<file path="config.mk">
export PLATFORM = ihp-sg13g2
export DESIGN_NAME = adc_spi_capture
export DESIGN_NICKNAME = d
export VERILOG_FILES = /design/src/rtl/adc_spi_capture.sv
export SDC_FILE = /design/constraint.sdc
export NUM_CORES = 1
export LEC_CHECK = 0
export BUFFER_PORTS_ARGS = -buffer_cell sg13g2_buf_2
export CAP_MARGIN = 20
export CORE_MARGIN = 20
export CORE_UTILIZATION = 58
export CTS_CLUSTER_DIAMETER = 120
export DETAILED_ROUTE_END_ITERATION = 6
export GPL_ROUTABILITY_DRIVEN = 0
export PLACE_DENSITY = 0.81
export SETUP_SLACK_MARGIN = 0.1
export SLEW_MARGIN = 10
export SYNTH_ARGS = -nofsm -noshare
export SYNTH_HDL_FRONTEND = slang
export SYNTH_SLANG_ARGS = --single-unit
</file>
<file path="constraint.sdc">
create_clock -name CLK_50M -period 1.7 [get_ports CLK_50M]
set_input_delay 0.17 -clock CLK_50M [delete_from_list [all_inputs] [get_ports CLK_50M]]
set_output_delay 0.17 -clock CLK_50M [all_outputs]
set_load 0.1 [all_outputs]
</file>
<file path="src/rtl/adc_spi_capture.sv">
// SPI capture for the dual-channel 14-bit ADC: AD_CONV pulse, 34 SCK periods, two samples out.
// Optional build macro ADC_OFFSET_BINARY_EN delivers Va/Vb in offset binary (MSB inverted).
module adc_spi_capture #(
   parameter int SCK_HALF_DIV = 2
) (
   input  logic        CLK_50M,
   input  logic        reset,
   input  logic        startEnable,
   input  logic        SPI_MISO,
   output logic        SPI_SCK,
   output logic        AD_CONV,
   output logic        busy,
   output logic        dataValid,
   output logic [13:0] Va,
   output logic [13:0] Vb
);

   typedef enum logic [1:0] {
      ST_IDLE  = 2'd0,
      ST_CONV  = 2'd1,
      ST_SHIFT = 2'd2,
      ST_DONE  = 2'd3
   } state_t;

   localparam logic [7:0] L_HALF_LAST = 8'(SCK_HALF_DIV - 1);
   localparam logic [5:0] L_BIT_LAST  = 6'd33;

   state_t      r_state;
   logic [7:0]  r_half_cnt;
   logic [5:0]  r_bit_cnt;
   logic        r_phase;
   logic        r_sck;
   logic        r_ad_conv;
   logic        r_busy;
   logic        r_data_valid;
   logic [13:0] r_sh0;
   logic [13:0] r_sh1;
   logic [13:0] r_va;
   logic [13:0] r_vb;

   logic w_half_end;
   logic w_in_ch0;
   logic w_in_ch1;

   function automatic logic [13:0] fmt_sample(input logic [13:0] raw);
`ifdef ADC_OFFSET_BINARY_EN
      return {~raw[13], raw[12:0]};
`else
      return raw;
`endif
   endfunction

   assign w_half_end = (r_half_cnt == L_HALF_LAST);
   assign w_in_ch0   = (r_bit_cnt >= 6'd2)  && (r_bit_cnt <= 6'd15);
   assign w_in_ch1   = (r_bit_cnt >= 6'd18) && (r_bit_cnt <= 6'd31);

   // r_phase selects the low (0) or high (1) half of the current SCK period / AD_CONV window
   always_ff @(posedge CLK_50M) begin
      if (reset) begin
         r_state      <= ST_IDLE;
         r_half_cnt   <= 8'd0;
         r_bit_cnt    <= 6'd0;
         r_phase      <= 1'b0;
         r_sck        <= 1'b0;
         r_ad_conv    <= 1'b0;
         r_busy       <= 1'b0;
         r_data_valid <= 1'b0;
         r_sh0        <= 14'd0;
         r_sh1        <= 14'd0;
         r_va         <= 14'd0;
         r_vb         <= 14'd0;
      end else begin
         case (r_state)
            ST_IDLE: begin
               r_data_valid <= 1'b0;
               r_sck        <= 1'b0;
               if (startEnable) begin
                  r_state    <= ST_CONV;
                  r_ad_conv  <= 1'b1;
                  r_busy     <= 1'b1;
                  r_half_cnt <= 8'd0;
                  r_bit_cnt  <= 6'd0;
                  r_phase    <= 1'b0;
               end
            end
            ST_CONV: begin
               if (w_half_end) begin
                  r_half_cnt <= 8'd0;
                  if (r_phase) begin
                     r_state   <= ST_SHIFT;
                     r_ad_conv <= 1'b0;
                     r_bit_cnt <= 6'd0;
                     r_phase   <= 1'b0;
                  end else begin
                     r_phase <= 1'b1;
                  end
               end else begin
                  r_half_cnt <= r_half_cnt + 8'd1;
               end
            end
            ST_SHIFT: begin
               if (w_half_end) begin
                  r_half_cnt <= 8'd0;
                  if (!r_phase) begin
                     // This edge raises SCK, so MISO is taken now
                     r_phase <= 1'b1;
                     r_sck   <= 1'b1;
                     if (w_in_ch0) begin
                        r_sh0 <= {r_sh0[12:0], SPI_MISO};
                     end
                     if (w_in_ch1) begin
                        r_sh1 <= {r_sh1[12:0], SPI_MISO};
                     end
                  end else begin
                     r_phase <= 1'b0;
                     r_sck   <= 1'b0;
                     if (r_bit_cnt == L_BIT_LAST) begin
                        r_state      <= ST_DONE;
                        r_va         <= fmt_sample(r_sh0);
                        r_vb         <= fmt_sample(r_sh1);
                        r_data_valid <= 1'b1;
                     end else begin
                        r_bit_cnt <= r_bit_cnt + 6'd1;
                     end
                  end
               end else begin
                  r_half_cnt <= r_half_cnt + 8'd1;
               end
            end
            ST_DONE: begin
               r_state      <= ST_IDLE;
               r_data_valid <= 1'b0;
               r_busy       <= 1'b0;
            end
            default: begin
               r_state      <= ST_IDLE;
               r_sck        <= 1'b0;
               r_ad_conv    <= 1'b0;
               r_busy       <= 1'b0;
               r_data_valid <= 1'b0;
            end
         endcase
      end
   end

   assign SPI_SCK   = r_sck;
   assign AD_CONV   = r_ad_conv;
   assign busy      = r_busy;
   assign dataValid = r_data_valid;
   assign Va        = r_va;
   assign Vb        = r_vb;

endmodule

</file>
==> results.json, run 1 <==
{
  "wl_metal2_um": 5900,
  "coreArea_mm2": 0.0110,
  "num_io_pins": 36,
  "port_buffers": 35,
  "h-tree-depth": 4,
  "post-cts-setup-buffer-count": 0,
  "max_stage_delay_ps": 280,
  "final.setup_skew_ps": 3.94,
  "synth_top_cell_by_area": "dfrbpq_1",
  "diodes": 0,
  "clock_path_buffers": 2,
  "drive_above_1_share_pct": 12.0,
  "whs_endpoint": "r_half_cnt[7]",
  "rr_worst_depth": 6,
  "slowest_stage": "or4_1",
  "crit_fanout": 8,
  "synth_area_mm2": 0.00677,
  "wl_metal3_um": 4250,
  "antenna_found_initial": 0,
  "multi_input_area_mm2": 0.00275,
  "slew_violations": 0,
  "synthCells": 341,
  "drc": 0,
  "min_from": "startEnable",
  "fill_cells": 500,
  "die_h_um": 148,
  "min_path_cells": 3,
  "max_freq_ghz": 0.658,
  "finalCritPeriodShare_pct": 89.4,
  "ant_nets": 0,
  "grt_overflow": 0,
  "synth_area_leaders": "dfrbpq_1 (56%), mux2_1 (15%), nor2b_1 (8.3%)",
  "grt_pass1_wl_um": 17100,
  "postCtsResizedCells": 0,
  "dp_hpwl_um": 8160,
  "grt_pass1_vias": 2795,
  "p_comb_share_pct": 3.3,
  "cts_buffers": 17,
  "pwr-share-clk_pct": 31.0,
  "power.switching_w": 0.000552,
  "dr_wl_metal4_um": 292,
  "worst_pin_slew_ps": 329,
  "drv_fanout": 1,
  "status": "complete, but fails checks",
  "setup_viol": 0,
  "hold_path.class": "in2reg",
  "track_usage_pct": 6.98,
  "synth_seq_cells": 77,
  "crit_chain": "or4_1, nor3_2, nand4_1, buf_4, buf_1, mux2_1",
  "ir_worst_vdd_mv": 4.96,
  "grt_max_degree": 17,
  "avgSynthCellArea_um2": 19.9,
  "synth_top_area_share_pct": 55.7,
  "ff_latch_area_mm2": 0.00377,
  "drt_iter0_markers": 192,
  "tap_cells": 0,
  "finalSetupTns_ps": 0,
  "cap_violations": 0,
  "rrSetupSlack_ps": 180,
  "crit_type": "reg2reg",
  "yosysWarnings": 1,
  "hold_viol_final": 0,
  "clk_latency_ps": 340,
  "fin_nets": 486,
  "initial_core_util_pct": 61.7,
  "slew_headroom_pct": 86.9,
  "cts_sinks": 77,
  "violations": "max-fanout violations",
  "critPathRequiredTime_ps": 1920,
  "p_int_w": 0.00321,
  "wl_per_cell_um": 21.6,
  "ys_types": 27,
  "die_area_mm2": 0.0219,
  "p_sw_share_pct": 14.7,
  "cts_tree": "built",
  "r2r-end": "Va[5]",
  "fin_crit_ps": 1520,
  "clock-root-buffer": "buf_4",
  "postLayoutCoreUtil_pct": 73.8,
  "wl_um": 10400,
  "power_leakage_nw": 221,
  "synth_ff_type": "dfrbpq_1",
  "die_w_um": 148,
  "rsz0062_at_grt": "false",
  "vias_per_cell": 5.49,
  "cp-end-kind": "flip-flop",
  "power_density_mw_per_mm2": 464,
  "pwr-share-seq_pct": 65.7,
  "dr.pass1.iters": 4,
  "r2r-start": "r_half_cnt[4]",
  "area_growth_pct": 19.5,
  "ys_seq_area_share_pct": 55.7,
  "vias": 2654,
  "cp-start-kind": "flip-flop",
  "clk_pin_slew_ps": 30,
  "cp.arrival_ps": 1730,
  "postCtsHoldBufs": 0,
  "num_rows": 27
}
## power by group through the flow
stage / combinational [W] / sequential, W / clock (W)
6_report: 0.000125 / 0.00247 / 0.00116
5_1_grt: 0.000140 / 0.00247 / 0.00126
4_1_cts: 0.000122 / 0.00247 / 0.00119
3_5_place_dp: 0.000122 / 0.00250 / 0
3_3_place_gp: 0.000119 / 0.00249 / 0
2_1_floorplan: 0.0000780 / 0.00251 / 0
## metal layers
metal   part of all wire, %  track usage [%]  vias up
Metal1                    -                -     1454
Metal5                    0                0        -
Metal4                  2.8            0.106        0
Metal2                   57             18.8     1146
Metal3                   41             10.2       54
## area by class of cell
type,instances,share of cell area [%]
Timing Repair Buffer,65,6.93
Clock inverter,3,0.202
Inverter,9,0.605
Multi-Input combinational cell,235,33.9
Tie cell,77,6.90
Clock buffer,17,4.84
Sequential cell,77,46.6
## registers in the layout (all words and copies together) (netlist names), 2 cells and up
signal      flops
r_state         2
r_half_cnt      8
r_bit_cnt       6
Vb             14
r_sh0          14
Va             14
r_sh1          14
## cells by family after synthesis
logic type | after synthesis | synth area share (%)
flops | 77 | 55.7
mux | 56 | 15.0
other cells | 1 | 0.107
compound gates | 44 | 6.11
simple gates | 135 | 19.4
buf+inv | 28 | 3.67
## layout by cell type, fill, tap and decap left out, types with 3 or more instances in the layout
cell type  count
a21oi_1       21
and2_1         4
and4_1         3
buf_1         27
buf_2         36
buf_8         17
dfrbpq_1      77
inv_1         12
mux2_1        56
nand2_1        9
nand2b_1       6
nand3_1        8
nand3b_1       3
nand4_1        8
nor2_1         8
nor2b_1       62
nor3_1         3
nor3_2         3
nor4_1         4
o21ai_1       20
or3_1          8
or4_1          3
tiehi         77
## metrics by stage
step	hold WS, ps	power, W	worst slack (ps)	cell area (um^2)	instances
after floorplan	290	0.00259	379	7330	417
after global placement	291	0.00261	247	7690	463
after detailed placement	301	0.00262	207	7690	463
after CTS	107	0.00378	192	8100	483
after global routing	101	0.00387	105	8100	483
final	123	0.00376	181	8100	483
## worst max path at each step
| stage | from | end | slack (ps) | cells after the start |
|---|---|---|---|---|
| 3_5_place_dp | r_half_cnt[4] | Va[5] | 210 | 6 |
| 6_report | r_half_cnt[4] | Va[5] | 180 | 6 |
| 2_1_floorplan | r_half_cnt[4] | r_sh0[10] | 380 | 6 |
| 3_3_place_gp | r_half_cnt[4] | Va[2] | 250 | 6 |
| 4_1_cts | r_half_cnt[4] | Va[5] | 190 | 6 |
| 5_1_grt | r_half_cnt[4] | Va[5] | 110 | 6 |
## cell usage after synthesis, types with 2 or more instances
library cell  number
nor3_1             3
o21ai_1           20
buf_4              4
dfrbpq_1          77
and2_1             4
buf_8              2
or3_1              8
nand3b_1           3
nand3_1            8
inv_1              9
mux2_1            56
nor4_1             4
nor2_1             8
and4_1             3
nor2b_1           62
nand2_1            9
a221oi_1           2
a21oi_1           21
nand2b_1           6
nor3_2             3
nand4_1            8
or4_1              3
buf_1             13
and3_1             2
## worst max-delay path: cells and delay by family (launching register included)
kind	cells	cell delay, ps
buf+inv	2	350
flops	1	220
mux	1	190
simple gates	3	630
Power figures use the tool's default switching activity.
==> run 2, diff against run 1 <==
--- a/config.mk
+++ b/config.mk
@@ -13,6 +13,7 @@
 export DETAILED_ROUTE_END_ITERATION = 6
 export GPL_ROUTABILITY_DRIVEN = 0
 export PLACE_DENSITY = 0.81
+export REMOVE_ABC_BUFFERS = 1
 export SETUP_SLACK_MARGIN = 0.1
 export SLEW_MARGIN = 10
 export SYNTH_ARGS = -nofsm -noshare
==> results.json, run 2 (synthesis results as in run 1) <==
{
  "status": "complete, but fails checks",
  "violations": "max-fanout violations",
  "clock_path_buffers": 2,
  "drv_fanout": 1,
  "clock-root-buffer": "buf_4",
  "clk_latency_ps": 330,
  "grt_max_degree": 17,
  "slew_violations": 0,
  "rr_worst_depth": 5,
  "num_io_pins": 36,
  "whs_endpoint": "r_half_cnt[7]",
  "power_w": 0.00376,
  "hold_path.class": "in2reg",
  "critPathRequiredTime_ps": 1910,
  "min_path_cells": 3,
  "worst_hold_slack_ps": 104,
  "num_rows": 27,
  "final.setup_skew_ps": 4.01,
  "worst_pin_slew_ps": 341,
  "slew_headroom_pct": 86.4,
  "power.switching_w": 0.000556,
  "finalCritPeriodShare_pct": 87.0,
  "rsz0062_at_grt": "false",
  "crit_type": "reg2reg",
  "cts_tree": "built",
  "h-tree-depth": 4,
  "die_h_um": 148,
  "finalInstanceArea_mm2": 0.00807,
  "dr.pass1.iters": 4,
  "wl_um": 10400,
  "dp_hpwl_um": 7890,
  "grt_pass1_wl_um": 17200,
  "diodes": 0,
  "wl_per_cell_um": 21.7,
  "cts_buffers": 17,
  "fin_crit_ps": 1480,
  "layout_common_cells": "dfrbpq_1 (77), tiehi (77), nor2b_1 (62), mux2_1 (56), buf_2 (38)",
  "tap_cells": 0,
  "antenna_found_initial": 0,
  "min_from": "startEnable",
  "r2r-start": "r_half_cnt[4]",
  "setup_viol": 0,
  "vias_per_cell": 5.54,
  "wl_metal3_um": 4360,
  "area_growth_pct": 19.1,
  "p_int_w": 0.00321,
  "cp-end-kind": "flip-flop",
  "coreArea_mm2": 0.0110,
  "die_area_mm2": 0.0219,
  "p_sw_share_pct": 14.8,
  "max_freq_ghz": 0.676,
  "crit_fanout": 8,
  "power_leakage_nw": 230,
  "cp.arrival_ps": 1690,
  "ant_nets": 0,
  "post-cts-setup-buffer-count": 0,
  "p_comb_share_pct": 3.4,
  "track_usage_pct": 6.92,
  "clk_pin_slew_ps": 30,
  "pwr-share-clk_pct": 30.9,
  "drc": 0,
  "place_area_mm2": 0.00766,
  "drt_iter0_markers": 113,
  "grt_pass1_vias": 2793,
  "grt_overflow": 0,
  "port_buffers": 35,
  "hold_viol_final": 0,
  "dr_wl_metal4_um": 259,
  "cp-start-kind": "flip-flop",
  "wl_metal2_um": 5820,
  "ir_worst_vdd_mv": 3.89,
  "pwr-share-seq_pct": 65.7,
  "r2r-end": "r_sh1[7]",
  "die_w_um": 148,
  "postCtsHoldBufs": 0,
  "cts_sinks": 77,
  "cap_violations": 0,
  "power_density_mw_per_mm2": 466,
  "vias": 2667,
  "drive_above_1_share_pct": 12.3,
  "initial_core_util_pct": 61.7,
  "rrSetupSlack_ps": 220,
  "fin_nets": 484,
  "finalSetupTns_ps": 0
}
[run 2: cell count changes in the layout (fill, tap and decap cells not counted), sizes merged]
cell / change
buf: -2
[run 2: how the worst max path moves through the flow]
stage | startpoint | end | slack [ps] | depth (start not counted)
3_5_place_dp | r_half_cnt[4] | r_sh1[7] | 240 | 5
3_3_place_gp | r_half_cnt[4] | r_sh1[10] | 250 | 5
4_1_cts | r_half_cnt[4] | r_sh1[7] | 200 | 5
2_1_floorplan | r_half_cnt[4] | Va[0] | -580 | 4
6_report | r_half_cnt[4] | r_sh1[7] | 220 | 5
5_1_grt | r_half_cnt[4] | r_sh1[7] | 110 | 5
[run 2: routing by layer]
metal / global-route usage (%) / vias up / share of wire (%)
Metal1: - / 1450 / -
Metal2: 18.2 / 1163 / 56
Metal3: 10.4 / 54 / 42
Metal4: 0.0852 / 0 / 2.5
Metal5: 0 / - / 0
[run 2: critical path, stage by stage (launching register included)]
cell	delay (ps)
dfrbpq_1	220
or4_1	280
or3_1	230
nor3_2	230
buf_4	220
mux2_1	180
[run 2: repair_timing]
action | CTS | global route
gates resized for setup | 0 | 0
endpoints found under the hold margin | 0 | 0
endpoints found under the setup margin | 0 | 1
[run 2: cell type report]
cell class,instances,area (um^2)
inverters,9,49.0
clock buffers,17,392
repair buffers,63,533
flip-flops and latches,77,3770
fillers,469,2900
tie cells,77,559
multi-input cells,235,2750
clock inverters,3,16.3
[run 2: power groups by stage]
stage	sequential, W	clock [W]	combinational [W]
after floorplan	0.00251	0	0.0000591
after global placement	0.00250	0	0.000121
after detailed placement	0.00250	0	0.000122
after CTS	0.00247	0.00119	0.000123
after global routing	0.00247	0.00125	0.000144
final	0.00247	0.00116	0.000127
[run 2: through the flow]
step | cells | setup slack, ps | util (%)
floorplan | 398 | -585 | -
global placement | 461 | 249 | 69.8
detailed placement | 461 | 237 | 69.8
CTS | 481 | 202 | 73.5
global route | 481 | 113 | 73.5
finish | 481 | 220 | 73.5
==> run 3, diff against run 2 <==
--- a/config.mk
+++ b/config.mk
@@ -8,11 +8,10 @@
 export BUFFER_PORTS_ARGS = -buffer_cell sg13g2_buf_2
 export CAP_MARGIN = 20
 export CORE_MARGIN = 20
-export CORE_UTILIZATION = 58
+export CORE_UTILIZATION = 35
 export CTS_CLUSTER_DIAMETER = 120
 export DETAILED_ROUTE_END_ITERATION = 6
 export GPL_ROUTABILITY_DRIVEN = 0
-export PLACE_DENSITY = 0.81
 export REMOVE_ABC_BUFFERS = 1
 export SETUP_SLACK_MARGIN = 0.1
 export SLEW_MARGIN = 10
==> results.json, run 3 (synthesis results as in run 1) <==
{
  "status": "complete, but fails checks",
  "violations": "max-fanout violations",
  "port_buffers": 35,
  "drv_fanout": 1,
  "rr_worst_depth": 5,
  "die_w_um": 179,
  "final.setup_skew_ps": 18.5,
  "grt_pass1_wl_um": 17000,
  "critPathRequiredTime_ps": 1880,
  "num_io_pins": 36,
  "vias": 2637,
  "cp-start-kind": "flip-flop",
  "ir_worst_vdd_mv": 7.62,
  "whs_endpoint": "r_phase",
  "ant_nets": 0,
  "grt_overflow": 0,
  "clock-root-buffer": "buf_8",
  "track_usage_pct": 4.74,
  "clk_latency_ps": 300,
  "worst_hold_slack_ps": 86.3,
  "crit_fanout": 8,
  "wl_um": 10600,
  "power_density_mw_per_mm2": 544,
  "r2r-end": "r_sh0[4]",
  "grt_pass1_vias": 2770,
  "pwr-share-seq_pct": 53.8,
  "p_int_w": 0.00391,
  "dp_hpwl_um": 8020,
  "antenna_found_initial": 0,
  "cts_buffers": 17,
  "dr_wl_metal4_um": 68,
  "fill_cells": 1104,
  "clk_pin_slew_ps": 30,
  "max_freq_ghz": 0.677,
  "diodes": 0,
  "min_from": "reset",
  "power_leakage_nw": 701,
  "wl_per_cell_um": 21.9,
  "hold_viol_final": 0,
  "initial_core_util_pct": 35.9,
  "drive_above_1_share_pct": 12.0,
  "worst_pin_slew_ps": 354,
  "pre_cts_ws_ps": 227,
  "fin_crit_ps": 1480,
  "clock_path_buffers": 2,
  "drc": 0,
  "cp-end-kind": "flip-flop",
  "wl_metal3_um": 4840,
  "rsz0062_at_grt": "false",
  "drt_iter0_markers": 125,
  "cts_sinks": 77,
  "r2r-start": "r_half_cnt[4]",
  "setup_viol": 0,
  "crit_type": "reg2reg",
  "area_growth_pct": 24.7,
  "power.switching_w": 0.000691,
  "grt_max_degree": 17,
  "tap_cells": 0,
  "slew_violations": 0,
  "die_h_um": 179,
  "p_sw_share_pct": 15.0,
  "num_rows": 36,
  "p_comb_share_pct": 2.7,
  "die_area_mm2": 0.0321,
  "cp.arrival_ps": 1660,
  "h-tree-depth": 4,
  "finalCritPeriodShare_pct": 86.9,
  "vias_per_cell": 5.46,
  "cap_violations": 0,
  "timing.final.ws_setup_ps": 222,
  "wl_metal2_um": 5660,
  "rrSetupSlack_ps": 220,
  "layout_common_cells": "dfrbpq_1 (77), tiehi (77), nor2b_1 (62), mux2_1 (56), buf_2 (37)",
  "coreArea_mm2": 0.0189,
  "dr.pass1.iters": 4,
  "min_path_cells": 2,
  "slew_headroom_pct": 85.9,
  "pwr-share-clk_pct": 43.5,
  "hold_path.class": "in2reg",
  "fin_nets": 486,
  "cts_tree": "built"
}
==> run 3: cell count changes in the layout (fill, tap and decap cells not counted), sizes merged <==
cell	delta
buf	+2
==> run 3: power groups by stage <==
| stage | registers, W | clock network [W] | logic (W) |
|---|---|---|---|
| finish | 0.00247 | 0.00200 | 0.000125 |
| global route | 0.00247 | 0.00211 | 0.000139 |
| CTS | 0.00247 | 0.00204 | 0.000123 |
| detailed placement | 0.00250 | 0 | 0.000122 |
| global placement | 0.00250 | 0 | 0.000121 |
| floorplan | 0.00251 | 0 | 0.0000591 |
==> run 3: per-stage QoR <==
| stage | TNS (ps) | cell area (um^2) | power [W] | utilization (%) | std cells |
|---|---|---|---|---|---|
| after floorplan | -16370 | 7130 | 0.00257 | - | 398 |
| after global placement | 0 | 7680 | 0.00262 | 40.7 | 463 |
| after detailed placement | 0 | 7680 | 0.00262 | 40.7 | 463 |
| after CTS | 0 | 8450 | 0.00463 | 44.8 | 483 |
| after global routing | 0 | 8450 | 0.00473 | 44.8 | 483 |
| final | 0 | 8450 | 0.00460 | 44.8 | 483 |
==> run 3: per-layer routing <==
layer | track usage [%] | share of wire, % | up-vias
Metal1 | - | - | 1455
Metal2 | 11.3 | 54 | 1155
Metal3 | 7.99 | 46 | 27
Metal4 | 0 | 0.64 | 0
Metal5 | 0 | 0 | -
==> run 3: worst max path at each step <==
stage          slack (ps)     startpoint        to  cells past startpoint
2_1_floorplan        -580  r_half_cnt[4]     Va[0]                      4
3_3_place_gp          270  r_half_cnt[4]  r_sh0[3]                      5
3_5_place_dp          230  r_half_cnt[4]  r_sh0[4]                      5
4_1_cts               210  r_half_cnt[4]     Vb[8]                      6
5_1_grt               110  r_half_cnt[4]     Vb[8]                      6
6_report              220  r_half_cnt[4]  r_sh0[4]                      5
==> run 3: worst max-delay path: stages, from the launching register on <==
cell and delay, ps:
dfrbpq_1 220, or4_1 270, or3_1 210, nor3_2 320, buf_8 180, mux2_1 160
==> run 3: cell type report <==
class	count	area [um^2]	area share (%)
repair buffers	65	555	6.57
clock buffers	17	749	8.87
flip-flops and latches	77	3770	44.7
clock inverters	3	16.3	0.193
tie cells	77	559	6.62
inverters	9	49.0	0.580
multi-input cells	235	2750	32.5
==> run 3: what timing repair did <==
action | CTS | global route
setup endpoints to repair | 0 | 7
setup buffers | 0 | 0
resized for setup | 0 | 0
hold buffers | 0 | 0
